`src/rtl/pipe_ctrl_if.sv`:
```
// Hazard/handshake inputs and stall/select outputs between the Beta pipeline and its sequencer.
interface pipe_ctrl_if #(
  parameter int unsigned CNT_W = 16
);
  logic [5:0]       dec_op;
  logic [4:0]       dec_ra;
  logic [4:0]       dec_rb;
  logic             dec_rb_used;
  logic [4:0]       ex_rc;
  logic             ex_is_load;
  logic             br_taken;
  logic             jmp;
  logic             irq;
  logic             pc_kernel;
  logic             dmem_req;
  logic             dmem_ack;
  logic             clr_err;
  logic             stall_if;
  logic             stall_dec;
  logic             stall_ex;
  logic             stall_mem;
  logic [1:0]       ir_src_if;
  logic [1:0]       ir_src_dec;
  logic [2:0]       pc_sel;
  logic [CNT_W-1:0] stall_cycles;
  logic             mem_err;

  modport master (
    output dec_op, dec_ra, dec_rb, dec_rb_used, ex_rc, ex_is_load, br_taken, jmp,
           irq, pc_kernel, dmem_req, dmem_ack, clr_err,
    input  stall_if, stall_dec, stall_ex, stall_mem, ir_src_if, ir_src_dec, pc_sel,
           stall_cycles, mem_err
  );

  modport slave (
    input  dec_op, dec_ra, dec_rb, dec_rb_used, ex_rc, ex_is_load, br_taken, jmp,
           irq, pc_kernel, dmem_req, dmem_ack, clr_err,
    output stall_if, stall_dec, stall_ex, stall_mem, ir_src_if, ir_src_dec, pc_sel,
           stall_cycles, mem_err
  );
endinterface

```
`src/rtl/pipe_ctrl.sv`:
```
// Beta 5-stage pipeline sequencer: per-cycle stall/annul/inject decisions, stall-cycle
// counter and sticky data-memory timeout flag.
module pipe_ctrl #(
  parameter int unsigned CNT_W       = 16,
  parameter int unsigned MEM_TIMEOUT = 64
) (
  input logic        clk,
  input logic        rst_n,
  pipe_ctrl_if.slave bus
);
  localparam logic [1:0] IR_SRC_DATA   = 2'd0;
  localparam logic [1:0] IR_SRC_NOP    = 2'd1;
  localparam logic [1:0] IR_SRC_EXCEPT = 2'd2;

  localparam logic [2:0] PC_INC    = 3'd0;
  localparam logic [2:0] PC_BRANCH = 3'd1;
  localparam logic [2:0] PC_JUMP   = 3'd2;
  localparam logic [2:0] PC_XADDR  = 3'd3;
  localparam logic [2:0] PC_RESET  = 3'd4;

  localparam int unsigned WCNT_W = $clog2(MEM_TIMEOUT + 1);

  typedef enum logic [1:0] {
    ST_RESET,
    ST_RUN,
    ST_LD_STALL,
    ST_MEM_WAIT
  } state_e;

  state_e            state_q, state_d;
  logic [WCNT_W-1:0] wcnt_q, wcnt_d;
  logic              mem_err_q, mem_err_d;
  logic [CNT_W-1:0]  stall_cycles_q, stall_cycles_d;

  logic       hazard;
  logic       set_err;
  logic       stall_all;
  logic       stall_if, stall_dec;
  logic [1:0] ir_src_if, ir_src_dec;
  logic [2:0] pc_sel;

  // Opcode is not needed: dec_rb_used already encodes which classes read RB/RC.
  logic unused_dec_op;
  assign unused_dec_op = ^bus.dec_op;

  assign hazard = bus.ex_is_load && (bus.ex_rc != 5'd31) &&
                  ((bus.dec_ra == bus.ex_rc) || (bus.dec_rb_used && (bus.dec_rb == bus.ex_rc)));

  always_comb begin
    state_d    = state_q;
    wcnt_d     = wcnt_q;
    set_err    = 1'b0;
    stall_all  = 1'b0;
    stall_if   = 1'b0;
    stall_dec  = 1'b0;
    ir_src_if  = IR_SRC_DATA;
    ir_src_dec = IR_SRC_DATA;
    pc_sel     = PC_INC;

    if (state_q == ST_RESET) begin
      pc_sel     = PC_RESET;
      ir_src_if  = IR_SRC_NOP;
      ir_src_dec = IR_SRC_NOP;
      state_d    = ST_RUN;
    end else if ((state_q == ST_MEM_WAIT) && !bus.dmem_ack) begin
      stall_all = 1'b1;
      if (wcnt_q != WCNT_W'(MEM_TIMEOUT)) begin
        wcnt_d = wcnt_q + 1'b1;
      end
      set_err = (wcnt_d == WCNT_W'(MEM_TIMEOUT));
    end else if ((state_q != ST_MEM_WAIT) && bus.dmem_req && !bus.dmem_ack) begin
      stall_all = 1'b1;
      wcnt_d    = '0;
      state_d   = ST_MEM_WAIT;
    end else if (hazard) begin
      stall_if   = 1'b1;
      stall_dec  = 1'b1;
      ir_src_dec = IR_SRC_NOP;
      state_d    = ST_LD_STALL;
    end else begin
      // Covers RUN, the single LD_STALL cycle and the MEM_WAIT ack cycle alike.
      state_d = ST_RUN;
      if (bus.irq && !bus.pc_kernel) begin
        ir_src_dec = IR_SRC_EXCEPT;
        ir_src_if  = IR_SRC_NOP;
        pc_sel     = PC_XADDR;
      end else if (bus.jmp) begin
        pc_sel    = PC_JUMP;
        ir_src_if = IR_SRC_NOP;
      end else if (bus.br_taken) begin
        pc_sel    = PC_BRANCH;
        ir_src_if = IR_SRC_NOP;
      end
    end

    if (stall_all) begin
      stall_if  = 1'b1;
      stall_dec = 1'b1;
    end

    mem_err_d = set_err ? 1'b1 : (bus.clr_err ? 1'b0 : mem_err_q);

    stall_cycles_d = stall_cycles_q;
    if (stall_dec && (stall_cycles_q != '1)) begin
      stall_cycles_d = stall_cycles_q + 1'b1;
    end
  end

  always_ff @(posedge clk or negedge rst_n) begin
    if (!rst_n) begin
      state_q        <= ST_RESET;
      wcnt_q         <= '0;
      mem_err_q      <= 1'b0;
      stall_cycles_q <= '0;
    end else begin
      state_q        <= state_d;
      wcnt_q         <= wcnt_d;
      mem_err_q      <= mem_err_d;
      stall_cycles_q <= stall_cycles_d;
    end
  end

  assign bus.stall_if     = stall_if;
  assign bus.stall_dec    = stall_dec;
  assign bus.stall_ex     = stall_all;
  assign bus.stall_mem    = stall_all;
  assign bus.ir_src_if    = ir_src_if;
  assign bus.ir_src_dec   = ir_src_dec;
  assign bus.pc_sel       = pc_sel;
  assign bus.stall_cycles = stall_cycles_q;
  assign bus.mem_err      = mem_err_q;
endmodule

```
`src/flat_wrapper.sv`:
```
// flat-port wrapper written by rule: the top's interface ports become plain ports
module pipe_ctrl_flat 
#(
  parameter int unsigned CNT_W       = 16,
  parameter int unsigned MEM_TIMEOUT = 64
)
  (clk, rst_n, bus_dec_op, bus_dec_ra, bus_dec_rb, bus_dec_rb_used, bus_ex_rc, bus_ex_is_load, bus_br_taken, bus_jmp, bus_irq, bus_pc_kernel, bus_dmem_req, bus_dmem_ack, bus_clr_err, bus_stall_if, bus_stall_dec, bus_stall_ex, bus_stall_mem, bus_ir_src_if, bus_ir_src_dec, bus_pc_sel, bus_stall_cycles, bus_mem_err);
  pipe_ctrl_if #(.CNT_W(CNT_W)) bus_i ();
  input logic clk;
  input logic rst_n;
  input wire logic [$bits(bus_i.dec_op)-1:0] bus_dec_op;
  input wire logic [$bits(bus_i.dec_ra)-1:0] bus_dec_ra;
  input wire logic [$bits(bus_i.dec_rb)-1:0] bus_dec_rb;
  input wire logic [$bits(bus_i.dec_rb_used)-1:0] bus_dec_rb_used;
  input wire logic [$bits(bus_i.ex_rc)-1:0] bus_ex_rc;
  input wire logic [$bits(bus_i.ex_is_load)-1:0] bus_ex_is_load;
  input wire logic [$bits(bus_i.br_taken)-1:0] bus_br_taken;
  input wire logic [$bits(bus_i.jmp)-1:0] bus_jmp;
  input wire logic [$bits(bus_i.irq)-1:0] bus_irq;
  input wire logic [$bits(bus_i.pc_kernel)-1:0] bus_pc_kernel;
  input wire logic [$bits(bus_i.dmem_req)-1:0] bus_dmem_req;
  input wire logic [$bits(bus_i.dmem_ack)-1:0] bus_dmem_ack;
  input wire logic [$bits(bus_i.clr_err)-1:0] bus_clr_err;
  output wire logic [$bits(bus_i.stall_if)-1:0] bus_stall_if;
  output wire logic [$bits(bus_i.stall_dec)-1:0] bus_stall_dec;
  output wire logic [$bits(bus_i.stall_ex)-1:0] bus_stall_ex;
  output wire logic [$bits(bus_i.stall_mem)-1:0] bus_stall_mem;
  output wire logic [$bits(bus_i.ir_src_if)-1:0] bus_ir_src_if;
  output wire logic [$bits(bus_i.ir_src_dec)-1:0] bus_ir_src_dec;
  output wire logic [$bits(bus_i.pc_sel)-1:0] bus_pc_sel;
  output wire logic [$bits(bus_i.stall_cycles)-1:0] bus_stall_cycles;
  output wire logic [$bits(bus_i.mem_err)-1:0] bus_mem_err;
  assign bus_i.dec_op = bus_dec_op;
  assign bus_i.dec_ra = bus_dec_ra;
  assign bus_i.dec_rb = bus_dec_rb;
  assign bus_i.dec_rb_used = bus_dec_rb_used;
  assign bus_i.ex_rc = bus_ex_rc;
  assign bus_i.ex_is_load = bus_ex_is_load;
  assign bus_i.br_taken = bus_br_taken;
  assign bus_i.jmp = bus_jmp;
  assign bus_i.irq = bus_irq;
  assign bus_i.pc_kernel = bus_pc_kernel;
  assign bus_i.dmem_req = bus_dmem_req;
  assign bus_i.dmem_ack = bus_dmem_ack;
  assign bus_i.clr_err = bus_clr_err;
  assign bus_stall_if = bus_i.stall_if;
  assign bus_stall_dec = bus_i.stall_dec;
  assign bus_stall_ex = bus_i.stall_ex;
  assign bus_stall_mem = bus_i.stall_mem;
  assign bus_ir_src_if = bus_i.ir_src_if;
  assign bus_ir_src_dec = bus_i.ir_src_dec;
  assign bus_pc_sel = bus_i.pc_sel;
  assign bus_stall_cycles = bus_i.stall_cycles;
  assign bus_mem_err = bus_i.mem_err;
  pipe_ctrl #(.CNT_W(CNT_W), .MEM_TIMEOUT(MEM_TIMEOUT)) u_core (.clk(clk), .rst_n(rst_n), .bus(bus_i));
endmodule
```
`config.mk`:
```
export PLATFORM = ihp-sg13g2
export DESIGN_NAME = pipe_ctrl_flat
export DESIGN_NICKNAME = d
export VERILOG_FILES = /design/src/rtl/pipe_ctrl_if.sv /design/src/rtl/pipe_ctrl.sv /design/src/flat_wrapper.sv
export SDC_FILE = /design/constraint.sdc
export NUM_CORES = 1
export LEC_CHECK = 0
export BUFFER_PORTS_ARGS = -buffer_cell sg13g2_buf_2
export CELL_PAD_IN_SITES_DETAIL_PLACEMENT = 1
export CELL_PAD_IN_SITES_GLOBAL_PLACEMENT = 1
export CORE_AREA = 24 24 123 126
export DETAILED_ROUTE_END_ITERATION = 12
export DIE_AREA = 0 0 147 150
export PLACE_DENSITY = 0.66
export SLEW_MARGIN = 20
export SYNTH_ARGS = -nofsm -noshare
export SYNTH_HDL_FRONTEND = slang
export SYNTH_SLANG_ARGS = --single-unit
```
`constraint.sdc`:
```
create_clock -name clk -period 1.3 [get_ports clk]
set_input_delay 0.065 -clock clk [delete_from_list [all_inputs] [get_ports clk]]
set_output_delay 0.065 -clock clk [all_outputs]
set_load 0.1 [all_outputs]
```
`ihp-sg13g2_excerpts/config.mk`:
```
# Some lines of ihp-sg13g2/config.mk
# The design's config.mk overrides what is set with ?=.
export DONT_USE_CELLS += \
sg13g2_lgcp_1 \
sg13g2_sighold \
sg13g2_slgcp_1 \
sg13g2_dfrbp_2
export CORE_MARGIN ?= 17.5
export PLACE_DENSITY ?= 0.65
export MIN_ROUTING_LAYER    ?= Metal2
export MAX_ROUTING_LAYER    ?= Metal5
```
`ihp-sg13g2_excerpts/tech.lef`:
```
# Some lines of ihp-sg13g2/lef/sg13g2_tech.lef
LAYER Metal2
  TYPE ROUTING ;
  DIRECTION VERTICAL ;
  PITCH 0.48 ;
  WIDTH 0.20 ;
END Metal2
LAYER Metal3
  TYPE ROUTING ;
  DIRECTION HORIZONTAL ;
  PITCH 0.42 ;
  WIDTH 0.20 ;
END Metal3
LAYER Metal4
  TYPE ROUTING ;
  DIRECTION VERTICAL ;
  PITCH 0.48 ;
  WIDTH 0.20 ;
END Metal4
LAYER Metal5
  TYPE ROUTING ;
  DIRECTION HORIZONTAL ;
  PITCH 0.42 ;
  WIDTH 0.20 ;
END Metal5
# Some lines of ihp-sg13g2/lef/sg13g2_stdcell.lef
SITE CoreSite
  CLASS CORE ;
  SIZE 0.48 BY 3.78 ;
END CoreSite
```
`ihp-sg13g2_excerpts/setRC.tcl`:
```
# Some lines of ihp-sg13g2/setRC.tcl
# kohm/um and pF/um, for estimates until the routed wires are extracted.
set_layer_rc -layer Metal2 -resistance 2.53519E-03 -capacitance 1.69121E-04
set_layer_rc -layer Metal3 -resistance 1.54329E-03 -capacitance 1.82832E-04
set_layer_rc -layer Metal4 -resistance 6.31424E-04 -capacitance 1.66454E-04
set_layer_rc -layer Metal5 -resistance 6.84051E-04 -capacitance 8.57431E-05
set_wire_rc -signal -resistance 2.07259E-03 -capacitance 1.73072E-04
set_wire_rc -clock -resistance 2.48603E-03 -capacitance 1.44812E-04
```
`ihp-sg13g2_excerpts/cells.lib`:
```
/* An excerpt, not the whole library; the values are those that the flow read. It holds, for a
   selection of cell families, the type with the most total area after synthesis of the first run.
   It also covers part of the worst setup path after synthesis of the first run. Delay tables are
   given for some arcs of that path. Where several tables fit an arc's edges, the slowest sets its
   delay; tables that set no delay on this path are left out. Further tables are examples, with
   their first few index points only. Other cells, attributes and tables are omitted. */
/* ihp-sg13g2/lib/sg13g2_stdcell_typ_1p20V_25C.lib */
library (sg13g2_stdcell_typ_1p20V_25C) {
  delay_model : table_lookup;
  capacitive_load_unit (1,pf);
  leakage_power_unit : "1pW";
  time_unit : "1ns";
  voltage_unit : "1V";
  nom_temperature : 25;
  nom_voltage : 1.2;
  operating_conditions (sg13g2_stdcell_typ_1p20V_25C) {
    process : 1;
    temperature : 25;
    voltage : 1.2;
  }
  power_lut_template (POWER_7x7ds1) {
    variable_1 : input_transition_time;
    variable_2 : total_output_net_capacitance;
  }
  lu_table_template (TIMING_DELAY_7x7ds1) {
    variable_1 : input_net_transition;
    variable_2 : total_output_net_capacitance;
  }
  power_lut_template (passive_POWER_7x1ds1) {
    variable_1 : input_transition_time;
  }
  cell (sg13g2_and4_1) {
    area : 14.5152;
    pin (X) {
      direction : "output";
      function : "(A*B*C*D)";
      timing () {
        related_pin : "D";
        timing_sense : positive_unate;
        timing_type : combinational;
        cell_rise (TIMING_DELAY_7x7ds1) {
          index_1 ("0.0186, 0.0966, 0.174, 0.3294, 0.6408, 1.263, 2.5074");
          index_2 ("0.001, 0.0234, 0.039, 0.0648, 0.108, 0.18, 0.3");
          values ( \
            "0.139669, 0.222515, 0.268042, 0.340424, 0.460277, 0.659686, 0.992166", \
            "0.167619, 0.250848, 0.296248, 0.368772, 0.488779, 0.688332, 1.02136", \
            "0.188147, 0.272422, 0.317811, 0.390374, 0.51056, 0.710065, 1.04319", \
            "0.219707, 0.306693, 0.352879, 0.425586, 0.545731, 0.74549, 1.07782", \
            "0.266848, 0.358678, 0.406037, 0.478739, 0.599117, 0.799065, 1.13135", \
            "0.328531, 0.433812, 0.482444, 0.556144, 0.67682, 0.876498, 1.209", \
            "0.406744, 0.535035, 0.590055, 0.667628, 0.790693, 0.991839, 1.32368" \
          );
        }
      }
    }
    pin (A) {
      direction : "input";
      capacitance : 0.00236977;
      rise_capacitance : 0.0023564;
      fall_capacitance : 0.00238314;
    }
    pin (B) {
      direction : "input";
      capacitance : 0.00249579;
      rise_capacitance : 0.00253026;
      fall_capacitance : 0.00246131;
    }
    pin (C) {
      direction : "input";
      capacitance : 0.00249119;
      rise_capacitance : 0.00253497;
      fall_capacitance : 0.00244741;
    }
    pin (D) {
      direction : "input";
      capacitance : 0.00249915;
      rise_capacitance : 0.00255237;
      fall_capacitance : 0.00244592;
    }
  }
  cell (sg13g2_dfrbpq_1) {
    area : 48.9888;
    cell_leakage_power : 510.516;
    pin (Q) {
      direction : "output";
      function : "IQ";
    }
    pin (CLK) {
      direction : "input";
      capacitance : 0.00276968;
      rise_capacitance : 0.00296935;
      fall_capacitance : 0.00253673;
      internal_power () {
        rise_power (passive_POWER_7x1ds1) {
          index_1 ("0.0186, 0.0966, 0.174");
          values ( \
            "0.0110468, 0.0106605, 0.0106869" \
          );
        }
      }
    }
    pin (D) {
      direction : "input";
      capacitance : 0.00141962;
      rise_capacitance : 0.00140953;
      fall_capacitance : 0.00142972;
    }
    pin (RESET_B) {
      direction : "input";
      capacitance : 0.00508666;
      rise_capacitance : 0.00509659;
      fall_capacitance : 0.00507838;
    }
    ff (IQ,IQN) {
      clear : "RESET_B'";
      clocked_on : "CLK";
      next_state : "D";
    }
  }
  cell (sg13g2_mux2_1) {
    area : 18.144;
    pin (X) {
      direction : "output";
      function : "(!S*A0)+(S*A1)";
      timing () {
        related_pin : "S";
        timing_sense : negative_unate;
        timing_type : combinational;
        when : "(A0 * !A1)";
        cell_fall (TIMING_DELAY_7x7ds1) {
          index_1 ("0.0186, 0.0966, 0.174, 0.3294, 0.6408, 1.263, 2.5074");
          index_2 ("0.001, 0.0234, 0.039, 0.0648, 0.108, 0.18, 0.3");
          values ( \
            "0.138607, 0.204684, 0.240811, 0.299048, 0.395457, 0.555442, 0.821987", \
            "0.171992, 0.237997, 0.274246, 0.332492, 0.428918, 0.58914, 0.855724", \
            "0.193266, 0.259153, 0.295551, 0.353757, 0.450214, 0.610351, 0.876965", \
            "0.223782, 0.289763, 0.326061, 0.384371, 0.480781, 0.640974, 0.90745", \
            "0.268417, 0.334422, 0.370815, 0.429111, 0.525507, 0.685743, 0.952196", \
            "0.330238, 0.396961, 0.433315, 0.491585, 0.588106, 0.748273, 1.01484", \
            "0.412935, 0.481315, 0.517845, 0.576458, 0.672935, 0.833431, 1.0999" \
          );
        }
      }
    }
    pin (A0) {
      direction : "input";
      capacitance : 0.00278055;
      rise_capacitance : 0.00282301;
      fall_capacitance : 0.00273808;
    }
    pin (A1) {
      direction : "input";
      capacitance : 0.00288461;
      rise_capacitance : 0.0029269;
      fall_capacitance : 0.00284232;
    }
    pin (S) {
      direction : "input";
      capacitance : 0.00505031;
      rise_capacitance : 0.00509659;
      fall_capacitance : 0.00500403;
    }
  }
  cell (sg13g2_nand3_1) {
    area : 9.072;
    pin (Y) {
      direction : "output";
      function : "!(A*B*C)";
      timing () {
        related_pin : "C";
        timing_sense : negative_unate;
        timing_type : combinational;
        cell_fall (TIMING_DELAY_7x7ds1) {
          index_1 ("0.0186, 0.0966, 0.174, 0.3294, 0.6408, 1.263, 2.5074");
          index_2 ("0.001, 0.0234, 0.039, 0.0648, 0.108, 0.18, 0.3");
          values ( \
            "0.0571511, 0.192513, 0.285443, 0.439264, 0.696317, 1.12471, 1.839", \
            "0.0828929, 0.223763, 0.317191, 0.471129, 0.728545, 1.15743, 1.87152", \
            "0.099889, 0.250183, 0.344842, 0.499122, 0.756678, 1.18554, 1.8998", \
            "0.123249, 0.295429, 0.395541, 0.55316, 0.811579, 1.24064, 1.95658", \
            "0.153729, 0.37037, 0.482429, 0.65214, 0.919915, 1.35218, 2.06685", \
            "0.191117, 0.4857, 0.621321, 0.817591, 1.11162, 1.56554, 2.29138", \
            "0.248953, 0.650458, 0.832689, 1.07665, 1.42319, 1.93123, 2.70611" \
          );
        }
      }
    }
    pin (A) {
      direction : "input";
      capacitance : 0.00287977;
      rise_capacitance : 0.00291574;
      fall_capacitance : 0.0028438;
    }
    pin (B) {
      direction : "input";
      capacitance : 0.00300949;
      rise_capacitance : 0.00311491;
      fall_capacitance : 0.00290407;
    }
    pin (C) {
      direction : "input";
      capacitance : 0.00297917;
      rise_capacitance : 0.00310025;
      fall_capacitance : 0.00285809;
    }
  }
  cell (sg13g2_o21ai_1) {
    area : 9.072;
    cell_leakage_power : 126.64;
    pin (Y) {
      direction : "output";
      function : "!((A1+A2)*B1)";
    }
    pin (A1) {
      direction : "input";
      capacitance : 0.00337155;
      rise_capacitance : 0.00346418;
      fall_capacitance : 0.00327892;
    }
    pin (A2) {
      direction : "input";
      capacitance : 0.0033406;
      rise_capacitance : 0.00352754;
      fall_capacitance : 0.00315366;
    }
    pin (B1) {
      direction : "input";
      capacitance : 0.00320963;
      rise_capacitance : 0.00329962;
      fall_capacitance : 0.00311964;
    }
  }
  cell (sg13g2_xnor2_1) {
    area : 14.5152;
    cell_leakage_power : 194.767;
    pin (Y) {
      direction : "output";
      function : "!(A^B)";
      internal_power () {
        related_pin : "B";
        rise_power (POWER_7x7ds1) {
          index_1 ("0.0186, 0.0966, 0.174");
          index_2 ("0.001, 0.0234, 0.039");
          values ( \
            "0.00795466, 0.0079216, 0.00774113", \
            "0.00761747, 0.00777512, 0.00773681", \
            "0.00762305, 0.00778906, 0.00773407" \
          );
        }
      }
    }
    pin (A) {
      direction : "input";
      capacitance : 0.00562179;
      rise_capacitance : 0.00565498;
      fall_capacitance : 0.0055886;
    }
    pin (B) {
      direction : "input";
      capacitance : 0.00508831;
      rise_capacitance : 0.00510961;
      fall_capacitance : 0.00506701;
    }
  }
}
```
# == Yosys cells after proc, flatten, opt, wreduce, memory -nomap -nowiden ==
# Index checks and enable logic that the tools add are counted.
# op_classes
bitwise_logic,1
n_mux,40
n_reduce_logical,15
add_sub_neg,2
n_eq_ne,9
# ops
operator,n
$mux W7,5
$mux W2,15
$mux W3,6
$add A16 B1 Y16 const B,1
$ne A16 B16 Y1 const B,1
$mux W1,14
$eq A5 B5 Y1,2
$logic_and A1 B1 Y1,8
$add A7 B1 Y7 const B,1
$eq A7 B7 Y1 const B,1
$ne A7 B7 Y1 const B,1
$ne A5 B5 Y1 const B,1
$reduce_bool A2 Y1,2
$eq A2 B2 Y1 const B,1
$logic_not A1 Y1,2
$logic_not A2 Y1,1
$ne A2 B1 Y1 const B,1
$ne A2 B2 Y1 const B,1
$reduce_and A2 Y1,1
$logic_or A1 B1 Y1,1
$not A1 Y1,1
# word_totals
register_bits,26
inputBits,32
output_inout_bits,28
elab_cells,71

# == Depth between registers and ports, before layout ==
# Gate-level depths: netlist of the first run.
# depth
word_depth,10
depth_mapped,8
ltp_nobuf,6

# == Least setup slack after synthesis of the first run ==
# OpenSTA, ideal clock, no wires.
# synth_timing
path_kind,reg2reg
from,reg u_core.stall_cycles_q[0] (netlist: u_core.bus.stall_cycles[0])
to,reg u_core.stall_cycles_q[14] (netlist: u_core.bus.stall_cycles[14])
t_arrival_ns,1.453
synth_period_minus_slack_ns,1.579
path_buffers,0
path_stages_with_launch,7
setup_ns,0.126
required_time_ns,1.174
slack_ns,-0.279
cell_sequence,dfrbpq_1 -> and4_1 -> and2_1 -> nand3_1 -> nor2_1 -> and4_1 -> mux2_1
# synth_via
elab_chain_cells,2
elab_cells_between_ends,3
cone_classes,1 x add/sub; 1 x eq/ne; 1 x reduce/logical
# synth_rtl
element,line_no,source
start: declaration,pipe_ctrl.sv:33,"logic [CNT_W-1:0] stall_cycles_q, stall_cycles_d;"
start signal: assignment,pipe_ctrl.sv:119,stall_cycles_q <= stall_cycles_d;
branches (longest 2 deep; another with $add A16 B1 Y16),n/a,
# Several ways; the timed one is not identified.
# A chain may end at the register's enable or synchronous reset.

# == Worst setup path in the final report of the first run ==
# layout_timing
from,reg u_core.stall_cycles_q[2] (netlist: u_core.bus.stall_cycles[2])
to,reg u_core.stall_cycles_q[10] (netlist: u_core.bus.stall_cycles[10])
# The elaborated chain is that of the path after synthesis.

# == Use of the excerpt's cells after synthesis of the first run ==
# synth_cell_usage
cell_type,n,total_area_um2
dfrbpq_1,26,1273.7
xnor2_1,12,174.2
o21ai_1,14,127.0
and4_1,4,58.1
mux2_1,3,54.4
nand3_1,6,54.4
types not in the excerpt (21),104,1001.4
all cells,169,2743.3

# == Worst setup path after synthesis of the first run, arc by arc ==
# OpenSTA, ideal clock, no wires.
# synth_launch
path_kind,reg2reg
launch_clock_arrival_ns,0.0000
# synth_arcs
cell_type,pins,edges,input_slew_ns,fanout,output_load_pF,cell_delay_ns
dfrbpq_1,CLK->Q,rise->rise,0.0000,5,0.1136,0.4628
and4_1,B->X,rise->rise,0.4649,2,0.0057,0.2596
and2_1,B->X,rise->rise,0.0600,3,0.0088,0.1114
nand3_1,C->Y,rise->fall,0.0609,3,0.0111,0.1337
nor2_1,A->Y,fall->rise,0.1823,3,0.0088,0.1329
and4_1,D->X,rise->rise,0.1061,2,0.0080,0.1960
mux2_1,S->X,rise->fall,0.0579,1,0.0014,0.1567
# synth_path_end
t_arrival_ns,1.4531
required_time_ns,1.1736
slack_ns,-0.2795

==> metrics.md, run 1 <==
| Metric | Value |
|---|---|
| Outcome | `completed` |
| 1st-iter DRT viols | `59` |
| Pwr dens | `651 nW/µm²` |
| Max Cap Viol | `0` |
| Share of layout cells above drive strength 1 | `32.9%` |
| Die width | `147 µm` |
| Final Skew | `3.90 ps` |
| Synth warn | `1` |
| Slew headroom | `90.5%` |
| Vias/cell | `5.40` |
| Vias in the first global route | `1413` |
| Core area | `9720 µm²` |
| Sequential share of power | `52.7%` |
| Post-route insts no fill | `246` |
| Top Ports | `60` |
| Synthesis-stage register bit count | `26` |
| CP Buf/Inv Count | `1` |
| Largest net degree at the start of global routing | `9` |
| Pre-CTS WS | `-41.6 ps` |
| Clk sink count | `26` |
| Slowest-stage cell, CP | `dfrbpq_2` |
| GRT Util Overall | `3.87%` |
| Slew Viols, Final | `0` |
| Via Count | `1328` |
| Worst EP arrival | `1300 ps` |
| Top area cells in the synthesized netlist | `dfrbpq_1 46%, xnor2_1 6.3%, xor2_1 5.8%, o21ai_1 4.6%, nand4_1 4.0%` |
| Total power | `0.00242 W` |
| Minimum clock period | `1230 ps` |
| CTS tree | `built` |
| Placed Area | `3490 µm²` |
| Setup-failing EPs final | `0` |
| Starting Density | `28.2%` |
| Nets | `277` |
| Ant diodes | `0` |
| Comb power frac | `33.7%` |
| Worst Hold Class | `input pin to flip-flop` |
| Most instantiated cells after synthesis | `26 x dfrbpq_1, 14 x o21ai_1, 12 x nand2_1, 12 x xnor2_1, 11 x xor2_1` |
| Final hold vios | `0` |
| Yosys top cell area share | `46.4%` |
| Fin crit share | `94.3%` |
| Leakage | `373 nW` |
| Tapcells | `0` |
| CP cell instances | `and4_1 -> and2_2 -> nand3_1 -> nor2_2 -> buf_1 -> nand3b_1 -> xnor2_1` |
| Clock Latency Late Sink | `200 ps` |
| Syn Area/Cell | `16.2 µm²` |
| Switching share of power | `31.8%` |
| Internal | `0.00165 W` |
| WL per Instance | `25.4 µm` |
| DP Cell Count | `224` |
| Startpoint types | `flip-flop` |
| CTS root buf | `buf_4` |
| Hpwl dp | `5170 µm` |
| GP Congestion | `0.510` |
| H-Tree Depth | `2` |
| RSZ-0062 raised after global routing | `true` |
| Mapped cell area | `2740 µm²` |
| ANT nets after route | `0` |
| Die ar. | `22100 µm²` |
| Ys flop type | `dfrbpq_1` |
| VDD IR-drop max | `13.1 mV` |
| Clk network pwr share | `13.6%` |
| Critical-path maximum fanout | `6` |
| CTS Buf Count | `5` |
| Final setup margin | `74.5 ps` |
| Sequential share of the synthesized area | `46.4%` |
| Actual slew at the worst max-slew pin | `239 ps` |
| Area Growth Syn to Fin | `35.6%` |
| First-pass GRT wire length | `9370 µm` |
| Post-synth cell types | `27` |
| Total wire length | `6250 µm` |
| Worst EP required | `1380 ps` |
| PortBufs | `52` |
| Cell count after synthesis | `169` |
| Crit path kind | `flip-flop to flip-flop` |
| DRC viols | `0` |
| TritonRoute pass-1 iters | `4` |
| Critical Path Max Stage Delay | `190 ps` |
| Worst path top cell family by delay | `simple AND/OR/NAND/NOR gates` |
| Mapped Nets | `201` |
| Cell area after layout | `3720 µm²` |
| Initial antenna violation count | `0` |
| Die Y | `150 µm` |
| Maximum clock rate | `816 MHz` |
| Setup crit end kind | `flip-flop` |
| Reg clk slew, reported paths | `50 ps` |
| Clock buffer depth | `2` |
| Switching power | `0.000770 W` |
| Most common cell in the netlist | `dfrbpq_1` |
| Final setup TNS | `0 ps` |
| Area leader, netlist | `dfrbpq_1` |
| Rows | `26` |
| Max-fanout violation count | `0` |
| GR Overflow Total | `0` |
## what timing repair did
action	4_1_cts	5_1_grt
hold buffers	0	0
resized for setup	0	8
pin swaps	0	8
endpoints found under the setup margin	3	18
setup buffers	0	14
cloned	0	0
## cell usage in the layout, fill, tap and decap left out, drive strengths merged
cell / instances
nand2: 12
inv: 9
nor4: 2
xnor2: 12
o21ai: 14
a21oi: 6
xor2: 11
tielo: 1
nand3: 6
and3: 1
buf: 84
nand4: 10
nor2b: 3
mux2: 3
nor3: 3
nand2b: 7
a21o: 3
and4: 4
or2: 4
and2: 9
dfrbpq: 26
a22oi: 3
nor2: 11
nand3b: 2
## area by class of cell
type	count	area, µm²
fill	709	6000
clock inverter	2	10.9
clock buffer	6	79.8
tie	1	7.26
inverter	7	38.1
timing repair buffer	78	918
multi-input combinational	126	1380
sequential	26	1290
## tightest hold or removal path, cell delays in order
cell      delay (ps)
buf_2             50
nand2b_1          60
o21ai_1           50
## per-stage QoR
stage / hold WS, ps / utilization (%)
2_1_floorplan: 162 / -
3_3_place_gp: 256 / 35.9
3_5_place_dp: 280 / 35.9
4_1_cts: 71.6 / 36.9
5_1_grt: 78.0 / 38.3
6_report: 72.4 / 38.3
## layer usage
layer / track usage (%) / up-vias / routed length (µm)
Metal4: 0 / 0 / 23
Metal5: 0 / - / 0
Metal2: 10.2 / 571 / 3640
Metal1: - / 751 / -
Metal3: 5.85 / 6 / 2580
## worst paths after layout
path	cells past startpoint	endpoint	from	slack [ps]
worst min register to register	1	u_core.bus.stall_cycles[9]	u_core.bus.stall_cycles[9]	290
min in group asynchronous	1	u_core.state_q[0]	rst_n	130
worst max register to register	7	u_core.bus.stall_cycles[10]	u_core.bus.stall_cycles[2]	70
max in group asynchronous	2	u_core.bus.stall_cycles[14]	rst_n	860
worst min-delay path	3	u_core.bus.mem_err	bus_clr_err	70
worst max-delay path	7	u_core.bus.stall_cycles[10]	u_core.bus.stall_cycles[2]	70
## kinds of logic after synthesis
| logic type | after synthesis | synth area share [%] |
|---|---|---|
| buf+inv | 16 | 4.89 |
| mux | 3 | 1.98 |
| simple gates | 74 | 25.1 |
| flops | 26 | 46.4 |
| other cells | 1 | 0.265 |
| xor+xnor | 23 | 12.2 |
| compound gates | 26 | 9.19 |
## power by group through the flow
stage	sequential, W	clock, W	combinational (W)
after CTS	0.00130	0.000345	0.000762
after global placement	0.00132	0	0.000753
after detailed placement	0.00132	0	0.000761
after global routing	0.00128	0.000376	0.000865
final	0.00128	0.000329	0.000816
after floorplan	0.00160	0	0.000243
## flip-flops by register name, summed over array words and instances, names as in the netlist
register,count
u_core.bus.mem_err,1
u_core.state_q,2
u_core.wcnt_q,7
u_core.bus.stall_cycles,16
No activity file was read; power rests on OpenSTA's default activity.
==> run 2: changes to the inputs <==
--- a/config.mk
+++ b/config.mk
@@ -8,10 +8,10 @@
 export BUFFER_PORTS_ARGS = -buffer_cell sg13g2_buf_2
 export CELL_PAD_IN_SITES_DETAIL_PLACEMENT = 1
 export CELL_PAD_IN_SITES_GLOBAL_PLACEMENT = 1
-export CORE_AREA = 24 24 123 126
+export CORE_AREA = 24 24 114 117
 export DETAILED_ROUTE_END_ITERATION = 12
-export DIE_AREA = 0 0 147 150
-export PLACE_DENSITY = 0.66
+export DIE_AREA = 0 0 138 141
+export PLACE_DENSITY = 0.76
 export SLEW_MARGIN = 20
 export SYNTH_ARGS = -nofsm -noshare
 export SYNTH_HDL_FRONTEND = slang
==> metrics.md, run 2 (same netlist as run 1, synthesis figures left out) <==
| Metric | Value |
|---|---|
| Setup crit end kind | `primary output` |
| CP Buf/Inv Count | `3 (+2)` |
| Minimum clock period | `1230 ps (+2.44 ps)` |
| Initial antenna violation count | `0 (unchanged)` |
| GRT Util Overall | `4.32% (+0.46 points)` |
| Hold-fix buffers, CTS | `0 (unchanged)` |
| Clock buffer depth | `2 (unchanged)` |
| Total wire length | `6280 µm (+0.53%)` |
| Ant diodes | `0 (unchanged)` |
| Outcome | `completed` |
| Vias/cell | `5.47 (+1.4%)` |
| Reg clk slew, reported paths | `50 ps (about the same)` |
| Max reg flops | `16 (unchanged)` |
| Die width | `138 µm (-6.1%)` |
| Crit path kind | `flip-flop to primary output` |
| Slowest-stage cell, CP | `dfrbpq_2` |
| Nets | `278 (+0.36%)` |
| Hpwl dp | `5180 µm (+0.30%)` |
| Maximum clock rate | `814 MHz (-0.20%)` |
| Worst EP arrival | `1160 ps (-140 ps)` |
| DRC viols | `0 (unchanged)` |
| Commonest cells after routing, fill and taps aside | `50 x buf_2, 24 x buf_1, 16 x dfrbpq_1, 14 x o21ai_1` |
| Area Growth Syn to Fin | `31.3%` |
| Total power | `0.00238 W (-1.6%)` |
| CP cell instances | `a21oi_2 -> or2_1 -> o21ai_1 -> buf_2 -> buf_4 -> and2_2 -> buf_16` |
| Clk sink count | `26 (unchanged)` |
| Final Skew | `6.41 ps (+2.51 ps)` |
| GP Congestion | `0.489 (-4.2%)` |
| Share of layout cells above drive strength 1 | `33.6% (+0.68 points)` |
| CTS root buf | `buf_4` |
| Critical Path Max Stage Delay | `220 ps (+30 ps)` |
| Startpoint types | `flip-flop` |
| Starting Density | `35.2% (+6.9 points)` |
| Fin crit share | `94.5% (+0.19 points)` |
| GR Overflow Total | `0 (unchanged)` |
| Leakage | `261 nW (-30%)` |
| Largest net degree at the start of global routing | `9 (unchanged)` |
| Final hold slack | `53.1 ps (-19.4 ps)` |
| Die ar. | `19500 µm² (-12%)` |
| Setup-failing EPs final | `0 (unchanged)` |
| Clock Latency Late Sink | `200 ps (about the same)` |
| Rows | `23 (-12%)` |
| VDD IR-drop max | `6.31 mV (-52%)` |
| Worst path top cell family by delay | `buffers and inverters` |
| Most common cell after layout, fill and taps aside | `buf_2` |
| Die Y | `141 µm (-6.0%)` |
| TritonRoute pass-1 iters | `4 (unchanged)` |
| Tapcells | `0 (unchanged)` |
| Critical-path maximum fanout | `8 (+2)` |
| H-Tree Depth | `2 (unchanged)` |
| PortBufs | `52 (unchanged)` |
| Worst Hold Class | `input pin to flip-flop` |
| First-pass GRT wire length | `9390 µm (+0.15%)` |
| Final setup TNS | `0 ps (unchanged)` |
| Vias in the first global route | `1379 (-2.4%)` |
| CTS tree | `built` |
| 1st-iter DRT viols | `32 (-46%)` |
| RSZ-0062 raised after global routing | `true` |
| WL per Instance | `25.4 µm (+0.12%)` |
| Final hold vios | `0 (unchanged)` |
| Top Ports | `60 (unchanged)` |
| Via Count | `1352 (+1.8%)` |
| CTS Buf Count | `5 (unchanged)` |
| ANT nets after route | `0 (unchanged)` |
| Final Util | `46.2% (+7.9 points)` |
| Max-fanout violation count | `0 (unchanged)` |
| Worst EP required | `1240 ps (-140 ps)` |
| Pwr dens | `662 nW/µm² (+1.7%)` |
| Slew Viols, Final | `0 (unchanged)` |
| Core area | `7800 µm² (-20%)` |
| Actual slew at the worst max-slew pin | `230 ps (-8.64 ps)` |
| Max Cap Viol | `0 (unchanged)` |
| Slew headroom | `90.8% (+0.34 points)` |
## run 2: what timing repair did
action,in CTS,in global routing
pin swaps,0,8
gates resized for setup,5,12
hold endpoints to repair,0,0
endpoints found under the setup margin,5,14
setup buffers,0,13
## run 2: stage by stage
stage / setup WS [ps] / instances / instance area, µm²
detailed placement: -24.4 / 226 / 3330
global route: -47.2 / 247 / 3600
CTS: 5.25 / 234 / 3450
finish: 72.1 / 247 / 3600
global placement: 21.0 / 226 / 3330
floorplan: -62.6 / 169 / 2780
## run 2: cell type report
type	count	area [µm²]
Clock buffer	6	79.8
Clock inverter	2	10.9
Fill cell	549	4200
Inverter	7	38.1
Multi-Input combinational cell	126	1380
Sequential cell	26	1290
Tie cell	1	7.26
Timing Repair Buffer	79	797
## run 2: per-layer routing
layer / routed length, µm / up-vias / GRT usage [%]
Metal1: - / 751 / -
Metal5: 0 / - / 0
Metal4: 34 / 0 / 0
Metal2: 4040 / 585 / 12.3
Metal3: 2210 / 16 / 5.82
## run 2: worst min-delay path, stage by stage
cell and delay, ps:
buf_2 50, nand2b_1 60, o21ai_1 40
## run 2: power by group
part / total, W / switching [W] / internal [W]
Combinational: 0.000770 / 0.000540 / 0.000230
Clock: 0.000333 / 0.000177 / 0.000156
Sequential: 0.00128 / 0.0000517 / 0.00123
## run 2: final timing paths
path	from	end	slack, ps	cells past startpoint
worst max-delay path	u_core.state_q[1]	bus_stall_dec	70	7
worst min-delay path	bus_clr_err	u_core.bus.mem_err	50	3
worst max register to register	u_core.bus.stall_cycles[3]	u_core.bus.stall_cycles[14]	90	6
worst min register to register	u_core.bus.stall_cycles[10]	u_core.bus.stall_cycles[10]	290	1
max in group asynchronous	rst_n	u_core.bus.stall_cycles[4]	940	2
min in group asynchronous	rst_n	u_core.state_q[0]	70	1
==> run 3: changes to the inputs <==
--- a/config.mk
+++ b/config.mk
@@ -11,6 +11,7 @@
 export CORE_AREA = 24 24 114 117
 export DETAILED_ROUTE_END_ITERATION = 12
 export DIE_AREA = 0 0 138 141
+export HOLD_SLACK_MARGIN = 0.1
 export PLACE_DENSITY = 0.76
 export SLEW_MARGIN = 20
 export SYNTH_ARGS = -nofsm -noshare
==> metrics.md, run 3 (same netlist as run 1, synthesis figures left out) <==
| Metric | Value |
|---|---|
| Outcome | `completed` |
| Worst Hold Class | `input pin to flip-flop` |
| Slew Viols, Final | `0 (unchanged)` |
| Final hold slack | `142 ps (+89.3 ps)` |
| Pwr dens | `657 nW/µm² (-0.76%)` |
| Commonest cells after routing, fill and taps aside | `50 x buf_2, 24 x buf_1, 16 x dfrbpq_1, 14 x o21ai_1` |
| Placed Area | `3330 µm² (unchanged)` |
| Leakage | `260 nW (-0.60%)` |
| Final hold vios | `0 (unchanged)` |
| Detail Route Metal4 WL | `36 µm (+5.9%)` |
| H-Tree Depth | `2 (unchanged)` |
| CTS root buf | `buf_4` |
| Share of layout cells above drive strength 1 | `33.3% (-0.27 points)` |
| Vias in the first global route | `1385 (+0.44%)` |
| CTS tree | `built` |
| Final setup TNS | `0 ps (unchanged)` |
| Pre-CTS WS | `-24.4 ps (unchanged)` |
| Nets | `280 (+0.72%)` |
| ANT nets after route | `0 (unchanged)` |
| Vias/cell | `5.46 (-0.22%)` |
| Via Count | `1360 (+0.59%)` |
| Maximum clock rate | `814 MHz (about the same)` |
| Largest net degree at the start of global routing | `9 (unchanged)` |
| Cell area after layout | `3630 µm² (+0.91%)` |
| Critical-path maximum fanout | `8 (unchanged)` |
| Max Cap Viol | `0 (unchanged)` |
| WL Metal3 | `2220 µm (+0.32%)` |
| Actual slew at the worst max-slew pin | `230 ps (-0.00548 ps)` |
| Max-fanout violation count | `0 (unchanged)` |
| CTS Buf Count | `5 (unchanged)` |
| Max reg flops | `16 (unchanged)` |
| Slew headroom | `90.8% (about the same)` |
| Area Growth Syn to Fin | `32.5%` |
| Total wire length | `6300 µm (+0.27%)` |
| Die ar. | `19500 µm² (unchanged)` |
| Setup crit end kind | `primary output` |
| Starting Density | `35.2% (unchanged)` |
| Top Ports | `60 (unchanged)` |
| Worst EP arrival | `1160 ps (about the same)` |
| WL Metal2 | `4040 µm (+0.20%)` |
| Rows | `23 (unchanged)` |
| Setup-failing EPs final | `0 (unchanged)` |
| Hpwl dp | `5180 µm (unchanged)` |
| PortBufs | `52 (unchanged)` |
| Reg clk slew, reported paths | `50 ps (about the same)` |
| GP Congestion | `0.489 (unchanged)` |
| RSZ-0062 raised after global routing | `true` |
| Final Skew | `6.05 ps (-0.366 ps)` |
| First-pass GRT wire length | `9410 µm (+0.23%)` |
| Die Y | `141 µm (unchanged)` |
| Startpoint types | `flip-flop` |
| Ant diodes | `0 (unchanged)` |
| Clock buffer depth | `2 (unchanged)` |
| Tapcells | `0 (unchanged)` |
| Fin crit share | `94.4% (about the same)` |
| Clk sink count | `26 (unchanged)` |
| Crit path kind | `flip-flop to primary output` |
| Core area | `7800 µm² (unchanged)` |
| DRC viols | `0 (unchanged)` |
| Die width | `138 µm (unchanged)` |
| Final setup margin | `72.2 ps (+0.142 ps)` |
| TritonRoute pass-1 iters | `4 (unchanged)` |
| GR Overflow Total | `0 (unchanged)` |
| Minimum clock period | `1230 ps (-0.142 ps)` |
| Worst EP required | `1240 ps (about the same)` |
| VDD IR-drop max | `6.31 mV (unchanged)` |
| Final Util | `46.6% (+0.42 points)` |
| WL per Instance | `25.3 µm (-0.53%)` |
| Initial antenna violation count | `0 (unchanged)` |
| 1st-iter DRT viols | `28 (-13%)` |
| GRT Util Overall | `4.33% (+0.010 points)` |
| Most common cell after layout, fill and taps aside | `buf_2` |
| Clock Latency Late Sink | `200 ps (about the same)` |
==> run 3: cell count changes in the layout (fill, tap and decap cells not counted) <==
cell / previous run / this run
dlygate4sd3_1: 0 / 2
==> run 3: through the flow <==
step / power (W) / std cells
floorplan: 0.00184 / 169
global placement: 0.00202 / 226
detailed placement: 0.00203 / 226
CTS: 0.00237 / 236
global route: 0.00248 / 249
finish: 0.00239 / 249
==> run 3: where the power goes <==
part           internal (W)  switching (W)
Combinational      0.000233       0.000541
Clock              0.000156       0.000176
Sequential          0.00123      0.0000518
Total               0.00162       0.000769
==> run 3: layout make-up <==
cell class                 count  area [µm²]
fill                         547        4170
multi-input combinational    126        1380
sequential                    26        1290
timing repair buffer          81         829
clock buffer                   6        79.8
inverter                       7        38.1
clock inverter                 2        10.9
tie                            1        7.26
==> run 3: layer usage <==
layer | part of all wire (%) | global-route usage, % | vias up
Metal1 | - | - | 755
Metal2 | 64 | 12.4 | 589
Metal3 | 35 | 5.80 | 16
Metal4 | 0.57 | 0 | 0
Metal5 | 0 | 0 | -
==> run 3: repair_timing <==
item                       CTS  global route
pin swaps                    0             8
hold endpoints to repair     3             0
hold buffers                 2             0
setup endpoints to repair    5            14
gates resized for setup      5            12
setup buffers                0            13
==> run 3: final timing paths <==
kind / endpoint / start / cells after the start / slack, ps
min in group asynchronous: u_core.state_q[0] / rst_n / 2 / 440
max in group asynchronous: u_core.bus.stall_cycles[4] / rst_n / 3 / 570
hold / removal: u_core.state_q[0] / bus_ex_is_load / 4 / 140
hold reg to reg: u_core.bus.stall_cycles[10] / u_core.bus.stall_cycles[10] / 1 / 290
setup reg to reg: u_core.bus.stall_cycles[14] / u_core.bus.stall_cycles[3] / 6 / 90
setup / recovery: bus_stall_dec / u_core.state_q[1] / 7 / 70
==> run 3: worst max-delay path, stage by stage, from the launching register on <==
cell and delay, ps:
dfrbpq_2 220, a21oi_2 60, or2_1 110, o21ai_1 40, buf_2 130, buf_4 120
and2_2 170, buf_16 110
